Note: the PDK is modified. The flow below ran on ASAP7 with modified .lib files, in which the cells' delays, pin capacitances and power were randomly rescaled. The results are therefore not those of the original ASAP7. The other PDK files (.lef, .gds, wire RC) are unchanged.

`src/rtl/adder_subtractor.sv`:
```
// Registered two's-complement adder/subtractor with carry, overflow, zero and
// negative flags; one-cycle latency, result held while no new operands arrive.
module adder_subtractor #(
  parameter int unsigned WIDTH = 6
) (
  input  logic             clk,
  input  logic             rst_n,
  input  logic             in_valid,
  input  logic [WIDTH-1:0] a,
  input  logic [WIDTH-1:0] b,
  input  logic             s,
  output logic [WIDTH-1:0] answer,
  output logic             carry_out,
  output logic             overflow,
  output logic             zero,
  output logic             negative,
  output logic             out_valid
);

  logic [WIDTH-1:0] w_b_eff;
  logic [WIDTH-1:0] w_sum;
  logic [WIDTH:0]   w_carry;
  logic             w_overflow;
  logic             w_zero;
  logic             w_negative;

  logic [WIDTH-1:0] r_answer;
  logic             r_carry_out;
  logic             r_overflow;
  logic             r_zero;
  logic             r_negative;
  logic             r_out_valid;

  // Subtraction as A + ~B + 1: invert B under s and feed s in as carry-in
  assign w_b_eff    = b ^ {WIDTH{s}};
  assign w_carry[0] = s;

  for (genvar i = 0; i < WIDTH; i++) begin : g_fa
    assign w_sum[i]       = a[i] ^ w_b_eff[i] ^ w_carry[i];
    assign w_carry[i + 1] = (a[i] & w_b_eff[i]) | (w_carry[i] & (a[i] ^ w_b_eff[i]));
  end

  assign w_overflow = w_carry[WIDTH] ^ w_carry[WIDTH-1];
  assign w_zero     = (w_sum == '0);
  assign w_negative = w_sum[WIDTH-1];

  // Reset value keeps zero consistent with answer = 0
  always_ff @(posedge clk or negedge rst_n) begin
    if (!rst_n) begin
      r_answer    <= '0;
      r_carry_out <= 1'b0;
      r_overflow  <= 1'b0;
      r_zero      <= 1'b1;
      r_negative  <= 1'b0;
      r_out_valid <= 1'b0;
    end else begin
      r_out_valid <= in_valid;
      if (in_valid) begin
        r_answer    <= w_sum;
        r_carry_out <= w_carry[WIDTH];
        r_overflow  <= w_overflow;
        r_zero      <= w_zero;
        r_negative  <= w_negative;
      end
    end
  end

  assign answer    = r_answer;
  assign carry_out = r_carry_out;
  assign overflow  = r_overflow;
  assign zero      = r_zero;
  assign negative  = r_negative;
  assign out_valid = r_out_valid;

endmodule

```
`config.mk`:
```
export PLATFORM = asap7
export DESIGN_NAME = adder_subtractor
export DESIGN_NICKNAME = d
export VERILOG_FILES = /design/src/rtl/adder_subtractor.sv
export SDC_FILE = /design/constraint.sdc
export NUM_CORES = 1
export LEC_CHECK = 0
export BC_NLDM_LIB_FILES = /design/modified/asap7sc7p5t_AO_RVT_FF_nldm_211120.lib /design/modified/asap7sc7p5t_INVBUF_RVT_FF_nldm_220122.lib /design/modified/asap7sc7p5t_OA_RVT_FF_nldm_211120.lib /design/modified/asap7sc7p5t_SIMPLE_RVT_FF_nldm_211120.lib /design/modified/asap7sc7p5t_SEQ_RVT_FF_nldm_220123.lib
export BUFFER_PORTS_ARGS = -buffer_cell BUFx2_ASAP7_75t_R
export CORE_UTILIZATION = 49
export CORNER = BC
export DETAILED_ROUTE_END_ITERATION = 6
export PLACE_DENSITY = 0.82
export SLEW_MARGIN = 25
export SYNTH_ARGS = -nofsm -noshare
export SYNTH_HDL_FRONTEND = slang
export SYNTH_SLANG_ARGS = --single-unit
export TNS_END_PERCENT = 1
```
`constraint.sdc`:
```
# times in ps, capacitances in fF
create_clock -name clk -period 285 [get_ports clk]
set_input_delay 57 -clock clk [delete_from_list [all_inputs] [get_ports clk]]
set_output_delay 57 -clock clk [all_outputs]
set_load 1 [all_outputs]
```
`asap7_excerpts/config.mk`:
```
# From asap7/config.mk (excerpt)
# A value set with ?= is a default, which the design's own settings replace.
export DONT_USE_CELLS          = *x1p*_ASAP7* *xp*_ASAP7*
export DONT_USE_CELLS          += SDF* ICG*
export PLACE_DENSITY ?= 0.60
export MIN_ROUTING_LAYER       ?= M2
export MIN_CLK_ROUTING_LAYER   ?= M4
export MAX_ROUTING_LAYER       ?= M7
```
`asap7_excerpts/tech.lef`:
```
# From asap7/lef/asap7_tech_1x_201209.lef (excerpt)
LAYER M2
  TYPE ROUTING ;
  DIRECTION HORIZONTAL ;
  WIDTH 0.018 ;
  PITCH 0.045 0.036 ;
END M2
LAYER M3
  TYPE ROUTING ;
  DIRECTION VERTICAL ;
  PITCH 0.036 ;
  WIDTH 0.018 ;
END M3
LAYER M4
  TYPE ROUTING ;
  DIRECTION HORIZONTAL ;
  PITCH 0.048 ;
  WIDTH 0.024 ;
END M4
LAYER M5
  TYPE ROUTING ;
  DIRECTION VERTICAL ;
  PITCH 0.048 ;
  WIDTH 0.024 ;
END M5
LAYER M6
  TYPE ROUTING ;
  DIRECTION HORIZONTAL ;
  PITCH 0.064 ;
  WIDTH 0.032 ;
END M6
LAYER M7
  TYPE ROUTING ;
  DIRECTION VERTICAL ;
  PITCH 0.064 ;
  WIDTH 0.032 ;
  TYPE ROUTING ;
  DIRECTION VERTICAL ;
END M7
# From asap7/lef/asap7sc7p5t_28_R_1x_220121a.lef (excerpt)
SITE asap7sc7p5t
  CLASS CORE ;
  SIZE 0.054 BY 0.270 ;
END asap7sc7p5t
```
`asap7_excerpts/setRC.tcl`:
```
# From asap7/setRC.tcl (excerpt)
# kohm/um and fF/um, for estimates until the routed wires are extracted.
set_layer_rc -layer M2 -resistance 4.62311E-02 -capacitance 1.84542E-01
set_layer_rc -layer M3 -resistance 3.63251E-02 -capacitance 1.53955E-01
set_layer_rc -layer M4 -resistance 2.03083E-02 -capacitance 1.89434E-01
set_layer_rc -layer M5 -resistance 1.93005E-02 -capacitance 1.71593E-01
set_layer_rc -layer M6 -resistance 1.18619E-02 -capacitance 1.76146E-01
set_layer_rc -layer M7 -resistance 1.25311E-02 -capacitance 1.47030E-01
set_wire_rc -signal -resistance 3.23151E-02 -capacitance 1.73323E-01
set_wire_rc -clock -resistance 5.13971E-02 -capacitance 1.44549E-01
```
`asap7_excerpts/modified/cells.lib`:
```
/* Modified .lib (not the original ASAP7 values) */
/* An excerpt, not the whole library; the values are the modified ones that the flow read. Cells:
   for some kinds of gate, the type with the most instances after synthesis of run 1. Some cells of
   the worst setup path after synthesis of run 1 are included. Some of that path's arcs have their
   delay table, with only the index points near the path's slews and loads. Of an arc's conditions,
   only those that set its delay on the path are kept. Further tables are examples, with their first
   few index points only. All files have the units and conditions of the first. Everything else is
   left out. */
/* /design/modified/asap7sc7p5t_AO_RVT_FF_nldm_211120.lib (modified) */
library (asap7sc7p5t_AO_RVT_FF_nldm_211120) {
  delay_model : table_lookup;
  capacitive_load_unit (1,ff);
  leakage_power_unit : "1pW";
  time_unit : "1ps";
  voltage_unit : "1V";
  nom_voltage : 0.77;
  lu_table_template (delay_template_7x7_x1) {
    variable_1 : input_net_transition;
    variable_2 : total_output_net_capacitance;
  }
  cell (AO21x1_ASAP7_75t_R) {
    area : 0.08748;
    leakage_power () {
      value : 148.447;
    }
    pin (Y) {
      direction : output;
      function : "(A1 * A2) + (B)";
      max_capacitance : 46.08;
      timing () {
        related_pin : "A1";
        timing_sense : positive_unate;
        timing_type : combinational;
        cell_rise (delay_template_7x7_x1) {
          index_1 ("5, 10, 20");
          index_2 ("0.72, 1.44, 2.88");
          values ( \
            "11.075, 13.118, 16.7775", \
            "11.8635, 13.91, 17.5646", \
            "13.1692, 15.253, 18.9465" \
          );
        }
      }
    }
    pin (A1) {
      direction : input;
      capacitance : 0.483606;
      rise_capacitance : 0.483606;
      fall_capacitance : 0.477046;
    }
    pin (A2) {
      direction : input;
      capacitance : 0.494655;
      rise_capacitance : 0.494655;
      fall_capacitance : 0.494521;
    }
    pin (B) {
      direction : input;
      capacitance : 0.494881;
      rise_capacitance : 0.488918;
      fall_capacitance : 0.494881;
    }
  }
}
/* /design/modified/asap7sc7p5t_INVBUF_RVT_FF_nldm_220122.lib (modified) */
library (asap7sc7p5t_INVBUF_RVT_FF_nldm_211120) {
  lu_table_template (delay_template_7x7_x1) {
    variable_1 : input_net_transition;
    variable_2 : total_output_net_capacitance;
  }
  power_lut_template (power_template_7x7_x1) {
    variable_1 : input_transition_time;
    variable_2 : total_output_net_capacitance;
  }
  cell (BUFx2_ASAP7_75t_R) {
    area : 0.0729;
    leakage_power () {
      value : 113.072;
    }
    pin (Y) {
      direction : output;
      function : "A";
      max_capacitance : 92.16;
    }
    pin (A) {
      direction : input;
      capacitance : 0.478945;
      rise_capacitance : 0.478945;
      fall_capacitance : 0.478666;
    }
  }
  cell (BUFx6f_ASAP7_75t_R) {
    area : 0.1458;
    pin (Y) {
      direction : output;
      function : "A";
      max_capacitance : 184.32;
      timing () {
        related_pin : "A";
        timing_sense : positive_unate;
        timing_type : combinational;
        cell_rise (delay_template_7x7_x1) {
          index_1 ("5, 10, 20");
          index_2 ("5.76, 11.52");
          values ( \
            "12.6207, 15.4995", \
            "14.1564, 17.0102", \
            "16.6601, 19.5262" \
          );
        }
      }
    }
    pin (A) {
      direction : input;
      capacitance : 1.10652;
      rise_capacitance : 1.10652;
      fall_capacitance : 1.10358;
    }
  }
  cell (INVx1_ASAP7_75t_R) {
    area : 0.04374;
    leakage_power () {
      value : 34.8993;
    }
    pin (Y) {
      direction : output;
      function : "!A";
      max_capacitance : 46.08;
      timing () {
        related_pin : "A";
        timing_sense : negative_unate;
        timing_type : combinational;
        cell_rise (delay_template_7x7_x1) {
          index_1 ("10, 20");
          index_2 ("1.44, 2.88, 5.76");
          values ( \
            "8.15834, 11.707, 18.7747", \
            "10.7458, 14.9491, 22.0204" \
          );
        }
      }
      internal_power () {
        related_pin : "A";
        rise_power (power_template_7x7_x1) {
          index_1 ("5, 10");
          index_2 ("0.72, 1.44");
          values ( \
            "0.142064, 0.146313", \
            "0.136783, 0.13934" \
          );
        }
      }
    }
    pin (A) {
      direction : input;
      capacitance : 0.594833;
      rise_capacitance : 0.5948;
      fall_capacitance : 0.594833;
    }
  }
}
/* /design/modified/asap7sc7p5t_OA_RVT_FF_nldm_211120.lib (modified) */
library (asap7sc7p5t_OA_RVT_FF_nldm_211120) {
  lu_table_template (delay_template_7x7_x1) {
    variable_1 : input_net_transition;
    variable_2 : total_output_net_capacitance;
  }
  cell (OA21x2_ASAP7_75t_R) {
    area : 0.10206;
    leakage_power () {
      value : 214.291;
    }
    pin (Y) {
      direction : output;
      function : "(A1 * B) + (A2 * B)";
      max_capacitance : 92.16;
    }
    pin (A1) {
      direction : input;
      capacitance : 0.69256;
      rise_capacitance : 0.683334;
      fall_capacitance : 0.69256;
    }
    pin (A2) {
      direction : input;
      capacitance : 0.726309;
      rise_capacitance : 0.726309;
      fall_capacitance : 0.726232;
    }
    pin (B) {
      direction : input;
      capacitance : 0.71268;
      rise_capacitance : 0.71268;
      fall_capacitance : 0.704762;
    }
  }
  cell (OAI22x1_ASAP7_75t_R) {
    area : 0.1458;
    pin (Y) {
      direction : output;
      function : "(!A1 * !A2) + (!B1 * !B2)";
      max_capacitance : 46.08;
      timing () {
        related_pin : "B2";
        timing_sense : negative_unate;
        timing_type : combinational;
        when : "(A1 * A2 * !B1)";
        cell_rise (delay_template_7x7_x1) {
          index_1 ("10, 20");
          index_2 ("0.72, 1.44, 2.88");
          values ( \
            "8.56, 10.0881, 13.1263", \
            "10.8401, 12.6215, 15.6586" \
          );
        }
      }
    }
    pin (A1) {
      direction : input;
      capacitance : 1.34136;
      rise_capacitance : 1.32304;
      fall_capacitance : 1.34136;
    }
    pin (A2) {
      direction : input;
      capacitance : 1.49541;
      rise_capacitance : 1.49541;
      fall_capacitance : 1.49434;
    }
    pin (B1) {
      direction : input;
      capacitance : 1.23692;
      rise_capacitance : 1.23537;
      fall_capacitance : 1.23692;
    }
    pin (B2) {
      direction : input;
      capacitance : 1.39917;
      rise_capacitance : 1.39917;
      fall_capacitance : 1.38075;
    }
  }
}
/* /design/modified/asap7sc7p5t_SIMPLE_RVT_FF_nldm_211120.lib (modified) */
library (asap7sc7p5t_SIMPLE_RVT_FF_nldm_250407) {
  lu_table_template (delay_template_7x7) {
    variable_1 : input_net_transition;
    variable_2 : total_output_net_capacitance;
  }
  power_lut_template (power_template_7x7) {
    variable_1 : input_transition_time;
    variable_2 : total_output_net_capacitance;
  }
  cell (AND4x2_ASAP7_75t_R) {
    area : 0.11664;
    cell_leakage_power : 82.5272;
    leakage_power () {
      value : 82.5272;
    }
    pin (Y) {
      direction : output;
      function : "(A * B * C * D)";
      max_capacitance : 92.16;
      timing () {
        related_pin : "A";
        timing_sense : positive_unate;
        timing_type : combinational;
        cell_rise (delay_template_7x7) {
          index_1 ("5, 10, 20");
          index_2 ("1.44, 2.88, 5.76");
          values ( \
            "16.2127, 18.4404, 22.0616", \
            "17.0125, 19.2377, 22.8592", \
            "18.8056, 21.0266, 24.6417" \
          );
        }
      }
    }
    pin (A) {
      direction : input;
      capacitance : 0.512341;
      rise_capacitance : 0.511499;
      fall_capacitance : 0.512341;
    }
    pin (B) {
      direction : input;
      capacitance : 0.478641;
      rise_capacitance : 0.478641;
      fall_capacitance : 0.470118;
    }
    pin (C) {
      direction : input;
      capacitance : 0.476866;
      rise_capacitance : 0.476866;
      fall_capacitance : 0.468068;
    }
    pin (D) {
      direction : input;
      capacitance : 0.490696;
      rise_capacitance : 0.490696;
      fall_capacitance : 0.481159;
    }
  }
  cell (FAx1_ASAP7_75t_R) {
    area : 0.20412;
    cell_leakage_power : 295.223;
    leakage_power () {
      value : 295.223;
    }
    pin (CON) {
      direction : output;
      function : "(!A * !B) + (!A * !CI) + (!B * !CI)";
      max_capacitance : 46.08;
      internal_power () {
        related_pin : "CI";
        rise_power (power_template_7x7) {
          index_1 ("5, 10");
          index_2 ("0.72, 1.44");
          values ( \
            "0.507416, 0.510911", \
            "0.499949, 0.505429" \
          );
        }
      }
    }
    pin (SN) {
      direction : output;
      function : "(A * B * !CI) + (A * !B * CI) + (!A * B * CI) + (!A * !B * !CI)";
      max_capacitance : 46.08;
      timing () {
        related_pin : "B";
        timing_sense : positive_unate;
        timing_type : combinational;
        when : "(A * !CI)";
        cell_rise (delay_template_7x7) {
          index_1 ("20, 40");
          index_2 ("1.44, 2.88, 5.76");
          values ( \
            "26.9081, 39.4988, 64.2804", \
            "30.7642, 43.7307, 68.6707" \
          );
        }
      }
    }
    pin (A) {
      direction : input;
      capacitance : 1.98198;
      rise_capacitance : 1.98198;
      fall_capacitance : 1.98016;
    }
    pin (B) {
      direction : input;
      capacitance : 2.17472;
      rise_capacitance : 2.17155;
      fall_capacitance : 2.17472;
    }
    pin (CI) {
      direction : input;
      capacitance : 1.60175;
      rise_capacitance : 1.59957;
      fall_capacitance : 1.60175;
    }
  }
  cell (NAND2x1_ASAP7_75t_R) {
    area : 0.08748;
    cell_leakage_power : 110.995;
    leakage_power () {
      value : 110.995;
    }
    pin (Y) {
      direction : output;
      function : "(!A) + (!B)";
      max_capacitance : 46.08;
      timing () {
        related_pin : "A";
        timing_sense : negative_unate;
        timing_type : combinational;
        cell_fall (delay_template_7x7) {
          index_1 ("20, 40");
          index_2 ("0.72, 1.44");
          values ( \
            "6.18139, 7.73731", \
            "7.24481, 9.22695" \
          );
        }
      }
    }
    pin (A) {
      direction : input;
      capacitance : 0.960292;
      rise_capacitance : 0.960292;
      fall_capacitance : 0.930326;
    }
    pin (B) {
      direction : input;
      capacitance : 0.961689;
      rise_capacitance : 0.960257;
      fall_capacitance : 0.961689;
    }
  }
  cell (NOR2x1_ASAP7_75t_R) {
    area : 0.08748;
    cell_leakage_power : 89.9109;
    leakage_power () {
      value : 89.9109;
    }
    pin (Y) {
      direction : output;
      function : "(!A * !B)";
      max_capacitance : 46.08;
      timing () {
        related_pin : "A";
        timing_sense : negative_unate;
        timing_type : combinational;
        cell_rise (delay_template_7x7) {
          index_1 ("5, 10, 20");
          index_2 ("0.72, 1.44");
          values ( \
            "4.59917, 5.87965", \
            "5.42528, 6.74663", \
            "6.48957, 8.06499" \
          );
        }
      }
    }
    pin (A) {
      direction : input;
      capacitance : 0.99139;
      rise_capacitance : 0.958003;
      fall_capacitance : 0.99139;
    }
    pin (B) {
      direction : input;
      capacitance : 1.00481;
      rise_capacitance : 1.00481;
      fall_capacitance : 1.00303;
    }
  }
  cell (OR3x2_ASAP7_75t_R) {
    area : 0.10206;
    cell_leakage_power : 206.295;
    leakage_power () {
      value : 206.295;
    }
    pin (Y) {
      direction : output;
      function : "(A) + (B) + (C)";
      max_capacitance : 92.16;
    }
    pin (A) {
      direction : input;
      capacitance : 0.484383;
      rise_capacitance : 0.484383;
      fall_capacitance : 0.483617;
    }
    pin (B) {
      direction : input;
      capacitance : 0.453719;
      rise_capacitance : 0.444956;
      fall_capacitance : 0.453719;
    }
    pin (C) {
      direction : input;
      capacitance : 0.476122;
      rise_capacitance : 0.466472;
      fall_capacitance : 0.476122;
    }
  }
  cell (OR4x1_ASAP7_75t_R) {
    area : 0.10206;
    pin (Y) {
      direction : output;
      function : "(A) + (B) + (C) + (D)";
      max_capacitance : 46.08;
      timing () {
        related_pin : "D";
        timing_sense : positive_unate;
        timing_type : combinational;
        cell_fall (delay_template_7x7) {
          index_1 ("5, 10, 20");
          index_2 ("0.72, 1.44, 2.88");
          values ( \
            "28.2799, 31.4742, 36.6989", \
            "29.1624, 32.3543, 37.5735", \
            "30.8342, 34.0349, 39.2539" \
          );
        }
      }
    }
    pin (A) {
      direction : input;
      capacitance : 0.486128;
      rise_capacitance : 0.486128;
      fall_capacitance : 0.484981;
    }
    pin (B) {
      direction : input;
      capacitance : 0.454097;
      rise_capacitance : 0.445587;
      fall_capacitance : 0.454097;
    }
    pin (C) {
      direction : input;
      capacitance : 0.453127;
      rise_capacitance : 0.443753;
      fall_capacitance : 0.453127;
    }
    pin (D) {
      direction : input;
      capacitance : 0.466528;
      rise_capacitance : 0.456336;
      fall_capacitance : 0.466528;
    }
  }
  cell (TIEHIx1_ASAP7_75t_R) {
    area : 0.04374;
    cell_leakage_power : 0.908088;
    leakage_power () {
      value : 0.908088;
    }
    pin (H) {
      direction : output;
      function : "1";
    }
  }
  cell (XNOR2x2_ASAP7_75t_R) {
    area : 0.16038;
    cell_leakage_power : 267.051;
    leakage_power () {
      value : 267.051;
    }
    pin (Y) {
      direction : output;
      function : "(A * B) + (!A * !B)";
      max_capacitance : 92.16;
      timing () {
        related_pin : "A";
        timing_sense : negative_unate;
        timing_type : combinational;
        when : "!B";
        cell_fall (delay_template_7x7) {
          index_1 ("5, 10");
          index_2 ("1.44, 2.88");
          values ( \
            "18.0503, 19.9582", \
            "19.1257, 21.0324" \
          );
        }
      }
    }
    pin (A) {
      direction : input;
      capacitance : 1.14717;
      rise_capacitance : 1.14038;
      fall_capacitance : 1.14717;
    }
    pin (B) {
      direction : input;
      capacitance : 1.0752;
      rise_capacitance : 1.0752;
      fall_capacitance : 0.97331;
    }
  }
}
/* /design/modified/asap7sc7p5t_SEQ_RVT_FF_nldm_220123.lib (modified) */
library (asap7sc7p5t_SEQ_RVT_FF_nldm_220123) {
  lu_table_template (delay_template_7x7) {
    variable_1 : input_net_transition;
    variable_2 : total_output_net_capacitance;
  }
  power_lut_template (passive_power_template_7x1) {
    variable_1 : input_transition_time;
  }
  cell (DFFASRHQNx1_ASAP7_75t_R) {
    area : 0.37908;
    leakage_power () {
      value : 213.552;
    }
    pin (QN) {
      direction : output;
      function : "IQN";
      max_capacitance : 46.08;
      timing () {
        related_pin : "CLK";
        timing_sense : non_unate;
        timing_type : rising_edge;
        cell_rise (delay_template_7x7) {
          index_1 ("5, 10");
          index_2 ("0.72, 1.44");
          values ( \
            "28.8162, 31.5711", \
            "29.998, 32.7608" \
          );
        }
      }
    }
    pin (CLK) {
      direction : input;
      capacitance : 0.4629;
      rise_capacitance : 0.4629;
      fall_capacitance : 0.462721;
      internal_power () {
        when : "(!D * !RESETN * !SETN * !QN)";
        rise_power (passive_power_template_7x1) {
          index_1 ("5, 10, 20");
          values ( \
            "0.391365, 0.385702, 0.380217" \
          );
        }
      }
    }
    pin (D) {
      direction : input;
      capacitance : 0.573555;
      rise_capacitance : 0.573555;
      fall_capacitance : 0.57087;
    }
    pin (RESETN) {
      direction : input;
      capacitance : 0.738676;
      rise_capacitance : 0.738676;
      fall_capacitance : 0.736279;
    }
    pin (SETN) {
      direction : input;
      capacitance : 1.0713;
      rise_capacitance : 1.06914;
      fall_capacitance : 1.0713;
    }
    ff (IQN,IQNN) {
      clear : "!SETN";
      clocked_on : "CLK";
      next_state : "!D";
      preset : "!RESETN";
    }
  }
}
```
Results with the modified .lib:
=== Use of the excerpt's cells after synthesis of run 1 ===
{| class="wikitable"
|+ Cells by type
! library cell !! number !! total area (um^2)
|-
| INVx1 || 17 || 0.744
|-
| DFFASRHQNx1 || 10 || 3.791
|-
| NAND2x1 || 7 || 0.612
|-
| OA21x2 || 6 || 0.612
|-
| FAx1 || 5 || 1.021
|-
| XNOR2x2 || 3 || 0.481
|-
| NOR2x1 || 3 || 0.262
|-
| AO21x1 || 2 || 0.175
|-
| BUFx2 || 2 || 0.146
|-
| BUFx6f || 1 || 0.146
|-
| OAI22x1 || 1 || 0.146
|-
| AND4x2 || 1 || 0.117
|-
| OR3x2 || 1 || 0.102
|-
| OR4x1 || 1 || 0.102
|-
| TIEHIx1 || 1 || 0.044
|-
| types not in the excerpt (5) || 6 || 0.773
|-
| total || 67 || 9.273
|}

=== Cell delays on the worst setup path before layout of run 1 ===
OpenSTA, ideal clock, no wires.

* Kind: in2reg
* Input arrival: 57.0 ps

{| class="wikitable"
|+ Arc by arc
! library cell !! pins !! edges !! input slew (ps) !! load capacitance (fF) !! cell delay (ps) !! arrival at the output (ps)
|-
| BUFx6f || A -> Y || rise -> rise || 0.0 || 6.49 || 11.5 || 68.5
|-
| XNOR2x2 || A -> Y || rise -> fall || 9.6 || 2.17 || 20.0 || 88.5
|-
| FAx1 || B -> CON || fall -> rise || 7.7 || 1.60 || 14.7 || 103.2
|-
| FAx1 || CI -> CON || rise -> fall || 24.3 || 0.59 || 11.2 || 114.4
|-
| INVx1 || A -> Y || fall -> rise || 14.6 || 1.60 || 9.8 || 124.2
|-
| FAx1 || CI -> CON || rise -> fall || 12.4 || 2.17 || 13.9 || 138.0
|-
| FAx1 || B -> CON || fall -> rise || 21.7 || 3.24 || 23.9 || 161.9
|-
| FAx1 || B -> SN || rise -> rise || 37.8 || 1.92 || 34.6 || 196.6
|-
| NAND2x1 || A -> Y || rise -> fall || 33.3 || 0.47 || 6.2 || 202.8
|-
| OR4x1 || D -> Y || fall -> fall || 8.1 || 1.38 || 31.8 || 234.6
|-
| OAI22x1 || B2 -> Y || fall -> rise || 14.9 || 0.57 || 9.3 || 243.9
|}

* Arrival time: 243.9 ps
* Required time: 273.2 ps
* Setup slack: 29.3 ps

Results with the modified .lib:
==> flow_summary.toml, run 1 <==
[outcome]
outcome = "complete, no violations"

[critical_path]
end_kind = "flip-flop"
path_class = "in2reg"
crit_required_ps = 300
cp_max_fo = 6
worstPathArrival_ps = 261
worst_setup_path_start_kind = "primary input"

[detailed_routing]
wl_per_cell_um = 1.11
first_iter_violations = 14
first_pass_iters = 2
viasPerCell = 4.76
wirelength_um = 146
postRouteAntennaNets = 0
vias = 623
drc = 0

[clocking]
cts_made_buffers = 3
clock_latency_ps = 27
clock_sinks = 10
cts_tree = "done"
clk_pin_slew_ps = 12
clockRootBuffer = "BUFx2"
cts_buffer_depth = 2
cts_setup_buffers = 0
ctsResizeCount = 0
cts-hold-fix-buffers = 0
htreeDepth = 1

[job]
cap_violations = 0

[power]
power_density_nw_per_um2 = 13000
irDropWorstVdd_mv = 4.28
p_leak_nw = 9.00

[worst_hold_path]
hp-class = "reg2reg"

[floorplan]
die_h_um = 6.35
die_w_um = 6.35
core_area_um2 = 17.5
boundaryPins = 27
row_count = 15
start_util_pct = 53.0
fp.dieArea_um2 = 40.3

[timing]
rsz0062_at_grt = "no"
slew_headroom_pct = 81.2
finalHoldViolCount = 0
finClkSkew_ps = 0
slew_viol_final = 0
min_period_ps = 246
timing.fmax_mhz = 4070
worstMarginPinSlew_ps = 60.1
timing.hold.ws_ps = 31.0
fin_crit_sh_pct = 86.2
finalSetupViolations = 0
fin_tns_setup_ps = 0

[global_route]
grt-ovfl-total = 0
grt_pass1_vias = 645
grt_max_degree = 20
gr-usage-all-layers_pct = 5.10
grt_pass1_wl_um = 263

[synthesis]
yosys_warnings = 1
synth_top_area_share_pct = 40.9
synth.yosys.seq_area_share_pct = 40.9
ys_seq_elements = 10
synthCells = 67
synth.avg_cell_area_um2 = 0.138
synth_top_area_cell = "DFFASRHQNx1"
synth_cell_types = 20
syn_area_um2 = 9.27
synth_area_leaders = "DFFASRHQNx1, FAx1, INVx1"

[cells_and_area]
nNetsFinal = 124
drive_above_1_share_pct = 42.6
areaGrowthSynthToFinish_pct = 32.4
fillers = 107
final_util_pct = 70.2
post-route-cell-area_um2 = 12.3
insertedDiodeCount = 0

[place]
hpwl_um = 132
place.gp.congestion = 0.490
port_buffers = 26
dpl_cell_area_um2 = 12.1
==> registers in the layout (all words and copies together) (netlist names) <==
signal and count:
answer 6, carry_out 1, out_valid 1, overflow 1, zero 1
==> placed cells by master, fill, tap and decap left out <==
master,n
AND4x1,1
NAND2x1,7
OA21x2,6
OR3x2,1
AND4x2,1
INVx4,1
OAI22x1,1
DFFASRHQNx1,10
INVx1,17
XNOR2x1,1
NOR2x1,3
TIEHIx1,10
XOR2x2,2
OR4x1,1
AO21x1,2
FAx1,5
XNOR2x2,3
BUFx2,29
==> critical path, cell delays in order <==
cell	delay (ps)
BUFx2	19
XNOR2x2	22
FAx1	15
FAx1	11
INVx1	10
FAx1	14
FAx1	25
FAx1	36
NAND2x1	6
OR4x1	32
OAI22x1	10
==> Yosys cell counts <==
master	number
AND4x1	1
AND4x2	1
AO21x1	2
BUFx2	2
BUFx3	1
BUFx6f	1
DFFASRHQNx1	10
FAx1	5
INVx1	17
INVx4	1
NAND2x1	7
NOR2x1	3
OA21x2	6
OAI22x1	1
OR3x2	1
OR4x1	1
TIEHIx1	1
XNOR2x1	1
XNOR2x2	3
XOR2x2	2
==> kinds of logic after synthesis <==
| kind of cell | synth area share (%) |
|---|---|
| buf+inv | 13.1 |
| simple gates | 14.0 |
| flops | 40.9 |
| compound gates | 10.1 |
| xor+xnor | 10.5 |
| fa+ha+maj | 11.0 |
| other cells | 0.472 |
==> stage by stage <==
| stage | power [mW] | setup WS (ps) | instances |
|---|---|---|---|
| floorplan | 0.116 | 29.3 | 76 |
| global placement | 0.133 | 15.5 | 128 |
| detailed placement | 0.134 | 11.7 | 128 |
| CTS | 0.161 | 38.6 | 131 |
| global route | 0.166 | 31.1 | 131 |
| finish | 0.160 | 39.3 | 131 |
==> metal layers <==
layer  up-vias  GRT usage, %  wire length [um]
M7           -             0                 0
M6           0             0                 0
M5           0          4.11                13
M4          13          1.96                15
M3          39          9.15                68
M2         329          10.2                49
M1         242             -                 -
==> cell type report <==
cell class / instances / area [um2] / area share [%]
Multi-Input combinational cell: 34 / 4.23 / 34.4
Sequential cell: 10 / 3.79 / 30.9
Timing Repair Buffer: 26 / 1.90 / 15.4
Tap cell: 30 / 0.875 / 7.13
Inverter: 18 / 0.831 / 6.77
Tie cell: 10 / 0.437 / 3.56
Clock buffer: 3 / 0.219 / 1.78
==> report_power, final <==
| group | internal (mW) | switching [mW] |
|---|---|---|
| combinational | 0.0302 | 0.0323 |
| sequential | 0.0660 | 0.00383 |
| clock | 0.0130 | 0.0146 |
==> worst paths after layout <==
| kind | slack (ps) | endpoint | depth (start not counted) | startpoint |
|---|---|---|---|---|
| setup / recovery | 39 | zero | 11 | s |
| hold / removal | 31 | zero | 1 | zero |
| setup reg to reg | 216 | overflow | 2 | overflow |
| hold reg to reg | 31 | zero | 1 | zero |
| max in group asynchronous | 234 | zero | 1 | rst_n |
| min in group asynchronous | 33 | answer[1] | 1 | rst_n |
Note: power is estimated with default switching activity, not from simulation.
==> inputs of run 2 (changes only) <==
--- a/config.mk
+++ b/config.mk
@@ -5,13 +5,14 @@
 export SDC_FILE = /design/constraint.sdc
 export NUM_CORES = 1
 export LEC_CHECK = 0
+export ABC_AREA = 1
 export BC_NLDM_LIB_FILES = /design/modified/asap7sc7p5t_AO_RVT_FF_nldm_211120.lib /design/modified/asap7sc7p5t_INVBUF_RVT_FF_nldm_220122.lib /design/modified/asap7sc7p5t_OA_RVT_FF_nldm_211120.lib /design/modified/asap7sc7p5t_SIMPLE_RVT_FF_nldm_211120.lib /design/modified/asap7sc7p5t_SEQ_RVT_FF_nldm_220123.lib
 export BUFFER_PORTS_ARGS = -buffer_cell BUFx2_ASAP7_75t_R
 export CORE_UTILIZATION = 49
 export CORNER = BC
 export DETAILED_ROUTE_END_ITERATION = 6
 export PLACE_DENSITY = 0.82
-export SLEW_MARGIN = 25
+export SKIP_CTS_REPAIR_TIMING = 1
 export SYNTH_ARGS = -nofsm -noshare
 export SYNTH_HDL_FRONTEND = slang
 export SYNTH_SLANG_ARGS = --single-unit
Results with the modified .lib:
==> flow_summary.toml, run 2 <==
[clocking]
clock_sinks = 10
clockRootBuffer = "BUFx2"
cts_buffer_depth = 2
cts_tree = "done"
clk_pin_slew_ps = 11
cts_made_buffers = 3
htreeDepth = 1
clock_latency_ps = 26

[floorplan]
fp.dieArea_um2 = 41.0
core_area_um2 = 18.9
start_util_pct = 50.4
die_w_um = 6.41
boundaryPins = 27
die_h_um = 6.41
row_count = 16

[detailed_routing]
drc = 0
wl_per_cell_um = 0.956
wl_m4_um = 16
wl_m2_um = 45
first_iter_violations = 12
wl_m3_um = 56
vias = 584
first_pass_iters = 3
viasPerCell = 4.26
postRouteAntennaNets = 0
wirelength_um = 131

[synthesis]
synth_top_area_cell = "DFFASRHQNx1"
ys_seq_elements = 10
syn_area_um2 = 9.52
synth.avg_cell_area_um2 = 0.136
ys_top_cells_by_count = "INVx1, NOR2x1, DFFASRHQNx1, AO21x1, FAx1"
synthCells = 70
yosys_warnings = 1
synth_cell_types = 19
synth.yosys.seq_area_share_pct = 39.8
synth_ff_type = "DFFASRHQNx1"
synth_area_leaders = "DFFASRHQNx1, FAx1, NOR2x1"
synthArstFlopShare_pct = 100
synth_top_area_share_pct = 39.8
yosysMostFrequentCell = "INVx1"

[timing]
finalHoldViolCount = 0
finalSetupViolations = 0
timing.fmax_mhz = 4560
min_period_ps = 219
timing.hold.ws_ps = 30.0
fin_crit_sh_pct = 76.9
slew_headroom_pct = 86.8
slew_viol_final = 0
worstMarginPinSlew_ps = 42.2
fin_tns_setup_ps = 0
worst_slack_ps = 65.9
rsz0062_at_grt = "no"
finClkSkew_ps = 0

[critical_path]
cpMostUsedCell = "FAx1"
path_depth = 12
worstPathArrival_ps = 234
end_kind = "flip-flop"
reg2reg_depth = 3
cp_num_buf_inv = 2
cp_slowest_cell = "FAx1"
cp_max_fo = 6
crit_chain = "BUFx2 > NOR2x1 > AO21x1 > FAx1 > FAx1 > INVx1 > FAx1 > FAx1 > FAx1 > AND2x2 > NAND3x1 > OAI21x1"
crit_required_ps = 300
worst_setup_path_start_kind = "primary input"
regToRegSetupSlack_ps = 223
slowest_delay_ps = 32
r2r_end = "zero"
path_class = "in2reg"
cp_top_family = "adder cells"
rr_startpoint = "zero"

[global_route]
grt_max_degree = 12
grt-ovfl-total = 0
grt_pass1_wl_um = 246
grt_pass1_vias = 655
gr-usage-all-layers_pct = 4.61

[power]
power_density_nw_per_um2 = 12500
irDropWorstVdd_mv = 3.52
combPwrFrac_pct = 38.9
seqPwrFrac_pct = 43.8
pwr-share-clk_pct = 17.3
p_int_mw = 0.107
switching_share_pct = 32.1
p_leak_nw = 8.93
switching_power_mw = 0.0506

[cells_and_area]
areaGrowthSynthToFinish_pct = 32.9
largest_reg_flops = 6
insertedDiodeCount = 0
drive_above_1_share_pct = 37.1
final_cell_mix = "BUFx2, INVx1, NOR2x1, DFFASRHQNx1, TIEHIx1"
nNetsFinal = 128
layout_commonest_cell = "BUFx2"
finalNonFillerCells = 137

[place]
pre_cts_ws_ps = 38.2
placed_cells = 134
place.gp.congestion = 0.476
port_buffers = 26
hpwl_um = 124

[worst_hold_path]
hold_start = "answer[3]"
whs_path_depth = 1
hp-class = "reg2reg"
hold_path_end = "answer[3]"

[outcome]
outcome = "complete, no violations"

[job]
cap_violations = 0
==> run 2: cell count changes after synthesis, moves of 3 or more <==
cell / change
AOI21x1: +3
NOR2x1: +8
AO21x1: +5
AND2x2: +3
OA21x2: -6
NAND2x1: -6
==> run 2: metrics by stage <==
stage / total power [mW] / util, % / area, um2
2_1_floorplan: 0.115 / - / 9.91
3_3_place_gp: 0.132 / 65.8 / 12.4
3_5_place_dp: 0.133 / 65.8 / 12.4
4_1_cts: 0.159 / 67.0 / 12.7
5_1_grt: 0.164 / 67.0 / 12.7
6_report: 0.158 / 67.0 / 12.7
==> run 2: cell type report <==
type                            instances  area (um2)
Fill cell                             116        6.24
Multi-Input combinational cell         38        4.55
Sequential cell                        10        3.79
Timing Repair Buffer                   26        1.90
Tap cell                               32       0.933
Inverter                               18       0.831
Tie cell                               10       0.437
Clock buffer                            3       0.219
==> run 2: worst max-delay path by stage <==
stage          from  endpoint
4_1_cts           s      zero
6_report          s      zero
3_5_place_dp      s      zero
2_1_floorplan     s      zero
5_1_grt           s      zero
3_3_place_gp      s      zero
==> run 2: cell families after synthesis <==
kind of cell / count (synthesis) / synth area share [%]
AO/OA/AOI/OAI: 11 / 11.3
buffers and inverters: 21 / 11.9
XOR/XNOR: 6 / 10.3
other: 1 / 0.459
flip-flops: 10 / 39.8
AND/OR/NAND/NOR: 16 / 15.5
adder cells (fa/ha/maj): 5 / 10.7
==> run 2: metal layers <==
layer	vias up	track usage (%)	share of wire [%]
M1	248	-	-
M2	296	8.91	34
M3	29	7.95	43
M4	11	2.55	12
M5	0	3.66	9.2
M6	0	0	0
M7	-	0	0
==> run 2: power by group through the flow <==
stage | clock, mW | sequential [mW] | combinational [mW]
after detailed placement | 0 | 0.0703 | 0.0623
after global routing | 0.0293 | 0.0695 | 0.0654
after global placement | 0 | 0.0701 | 0.0617
after CTS | 0.0279 | 0.0692 | 0.0623
final | 0.0273 | 0.0691 | 0.0614
after floorplan | 0 | 0.0698 | 0.0449
==> inputs of run 3 (changes only) <==
==> constraint.sdc (replaced) <==
# times in ps, capacitances in fF
create_clock -name clk -period 210 [get_ports clk]
set_input_delay 42 -clock clk [delete_from_list [all_inputs] [get_ports clk]]
set_output_delay 42 -clock clk [all_outputs]
set_load 1 [all_outputs]
Results with the modified .lib:
==> flow_summary.toml, run 3 (same netlist as run 2, synthesis figures left out) <==
[outcome]
outcome = "complete, no violations"

[place]
place.gp.congestion = 0.471
placed_cells = 138
hpwl_um = 126
port_buffers = 26
dpl_cell_area_um2 = 12.8

[clocking]
clockRootBuffer = "BUFx2"
clk_pin_slew_ps = 12
clock_sinks = 10
cts_made_buffers = 3
clock_latency_ps = 26
htreeDepth = 1
cts_tree = "done"
cts_buffer_depth = 2

[floorplan]
die_w_um = 6.41
die_h_um = 6.41
start_util_pct = 50.4
core_area_um2 = 18.9
row_count = 16
boundaryPins = 27
fp.dieArea_um2 = 41.0

[power]
irDropWorstVdd_mv = 5.41
p_int_mw = 0.147
combPwrFrac_pct = 39.4
switching_power_mw = 0.0692
power_density_nw_per_um2 = 16600
switching_share_pct = 32.0
pwr-share-clk_pct = 17.2
total_power_mw = 0.216
p_leak_nw = 9.27
seqPwrFrac_pct = 43.4

[cells_and_area]
fillers = 120
insertedDiodeCount = 0
finalNonFillerCells = 141
final_util_pct = 68.8
post-route-cell-area_um2 = 13.0
final_cell_mix = "BUFx2, INVx1, NOR2x1, DFFASRHQNx1, TIEHIx1"
nNetsFinal = 132
largest_reg_flops = 6
drive_above_1_share_pct = 39.4
areaGrowthSynthToFinish_pct = 36.6
layout_commonest_cell = "BUFx2"

[global_route]
gr-usage-all-layers_pct = 4.43
grt_pass1_vias = 636
grt_pass1_wl_um = 241
grt-ovfl-total = 0
grt_max_degree = 12

[detailed_routing]
postRouteAntennaNets = 0
first_pass_iters = 2
viasPerCell = 4.35
wirelength_um = 132
drc = 0
vias = 613
wl_per_cell_um = 0.936
first_iter_violations = 22

[job]
cap_violations = 0

[timing]
fin_crit_sh_pct = 90.8
rsz0062_at_grt = "no"
timing.fmax_mhz = 5240
worstMarginPinSlew_ps = 40.2
slew_viol_final = 0
finalHoldViolCount = 0
slew_headroom_pct = 87.4
timing.hold.ws_ps = 17.3
min_period_ps = 191
finalSetupViolations = 0
finClkSkew_ps = 0

[critical_path]
cp_num_buf_inv = 2
worst_setup_path_start_kind = "primary input"
regToRegSetupSlack_ps = 148
crit_required_ps = 225
crit_chain = "BUFx2 > NOR2x1 > AO21x1 > FAx1 > FAx1 > INVx1 > FAx1 > FAx1 > FAx1 > AND2x2 > NAND3x1 > OAI21x1"
cp_max_fo = 3
cp_slowest_cell = "FAx1"
worstPathArrival_ps = 206
cpMostUsedCell = "FAx1"
path_class = "in2reg"
slowest_delay_ps = 30
cp_top_family = "adder cells"
end_kind = "flip-flop"

[worst_hold_path]
hp-class = "in2async"
==> run 3: cell types whose count changed in the layout (fill, tap and decap cells not counted) <==
cell	delta
BUFx3	+4
==> run 3: worst paths after layout <==
kind,startpoint,to,cells past startpoint
min in group clk,in_valid,out_valid,1
max,s,zero,12
max reg2reg,zero,zero,3
max in group asynchronous,rst_n,zero,1
min,rst_n,answer[5],1
min reg2reg,answer[3],answer[3],1
==> run 3: cell type report <==
cell class,count,area (um2),area share (%)
Clock buffer,3,0.219,1.68
Inverter,18,0.831,6.39
Multi-Input combinational cell,38,4.55,35.0
Sequential cell,10,3.79,29.1
Tap cell,32,0.933,7.17
Tie cell,10,0.437,3.36
Timing Repair Buffer,30,2.25,17.3
==> run 3: power by group through the flow <==
stage                     registers, mW  clock network, mW  logic, mW
after floorplan                  0.0947                  0     0.0608
after global placement           0.0952                  0     0.0855
after detailed placement         0.0955                  0     0.0864
after CTS                        0.0940             0.0378     0.0865
after global routing             0.0945             0.0397     0.0905
final                            0.0938             0.0372     0.0852
==> run 3: routing by layer <==
layer  routed length, um  global-route usage (%)  up-vias
M1                     -                       -      256
M6                     0                       0        0
M4                    18                    2.65       13
M3                    62                    8.10       32
M7                     0                       0        -
M5                     8                    3.03        0
M2                    42                    8.24      312
==> run 3: per-stage QoR <==
stage / worst slack [ps] / TNS, ps
global route: 12.3 / 0
detailed placement: -9.14 / -11.5
global placement: -7.79 / -8.57
CTS: 17.9 / 0
floorplan: -0.0901 / -0.0901
finish: 19.3 / 0
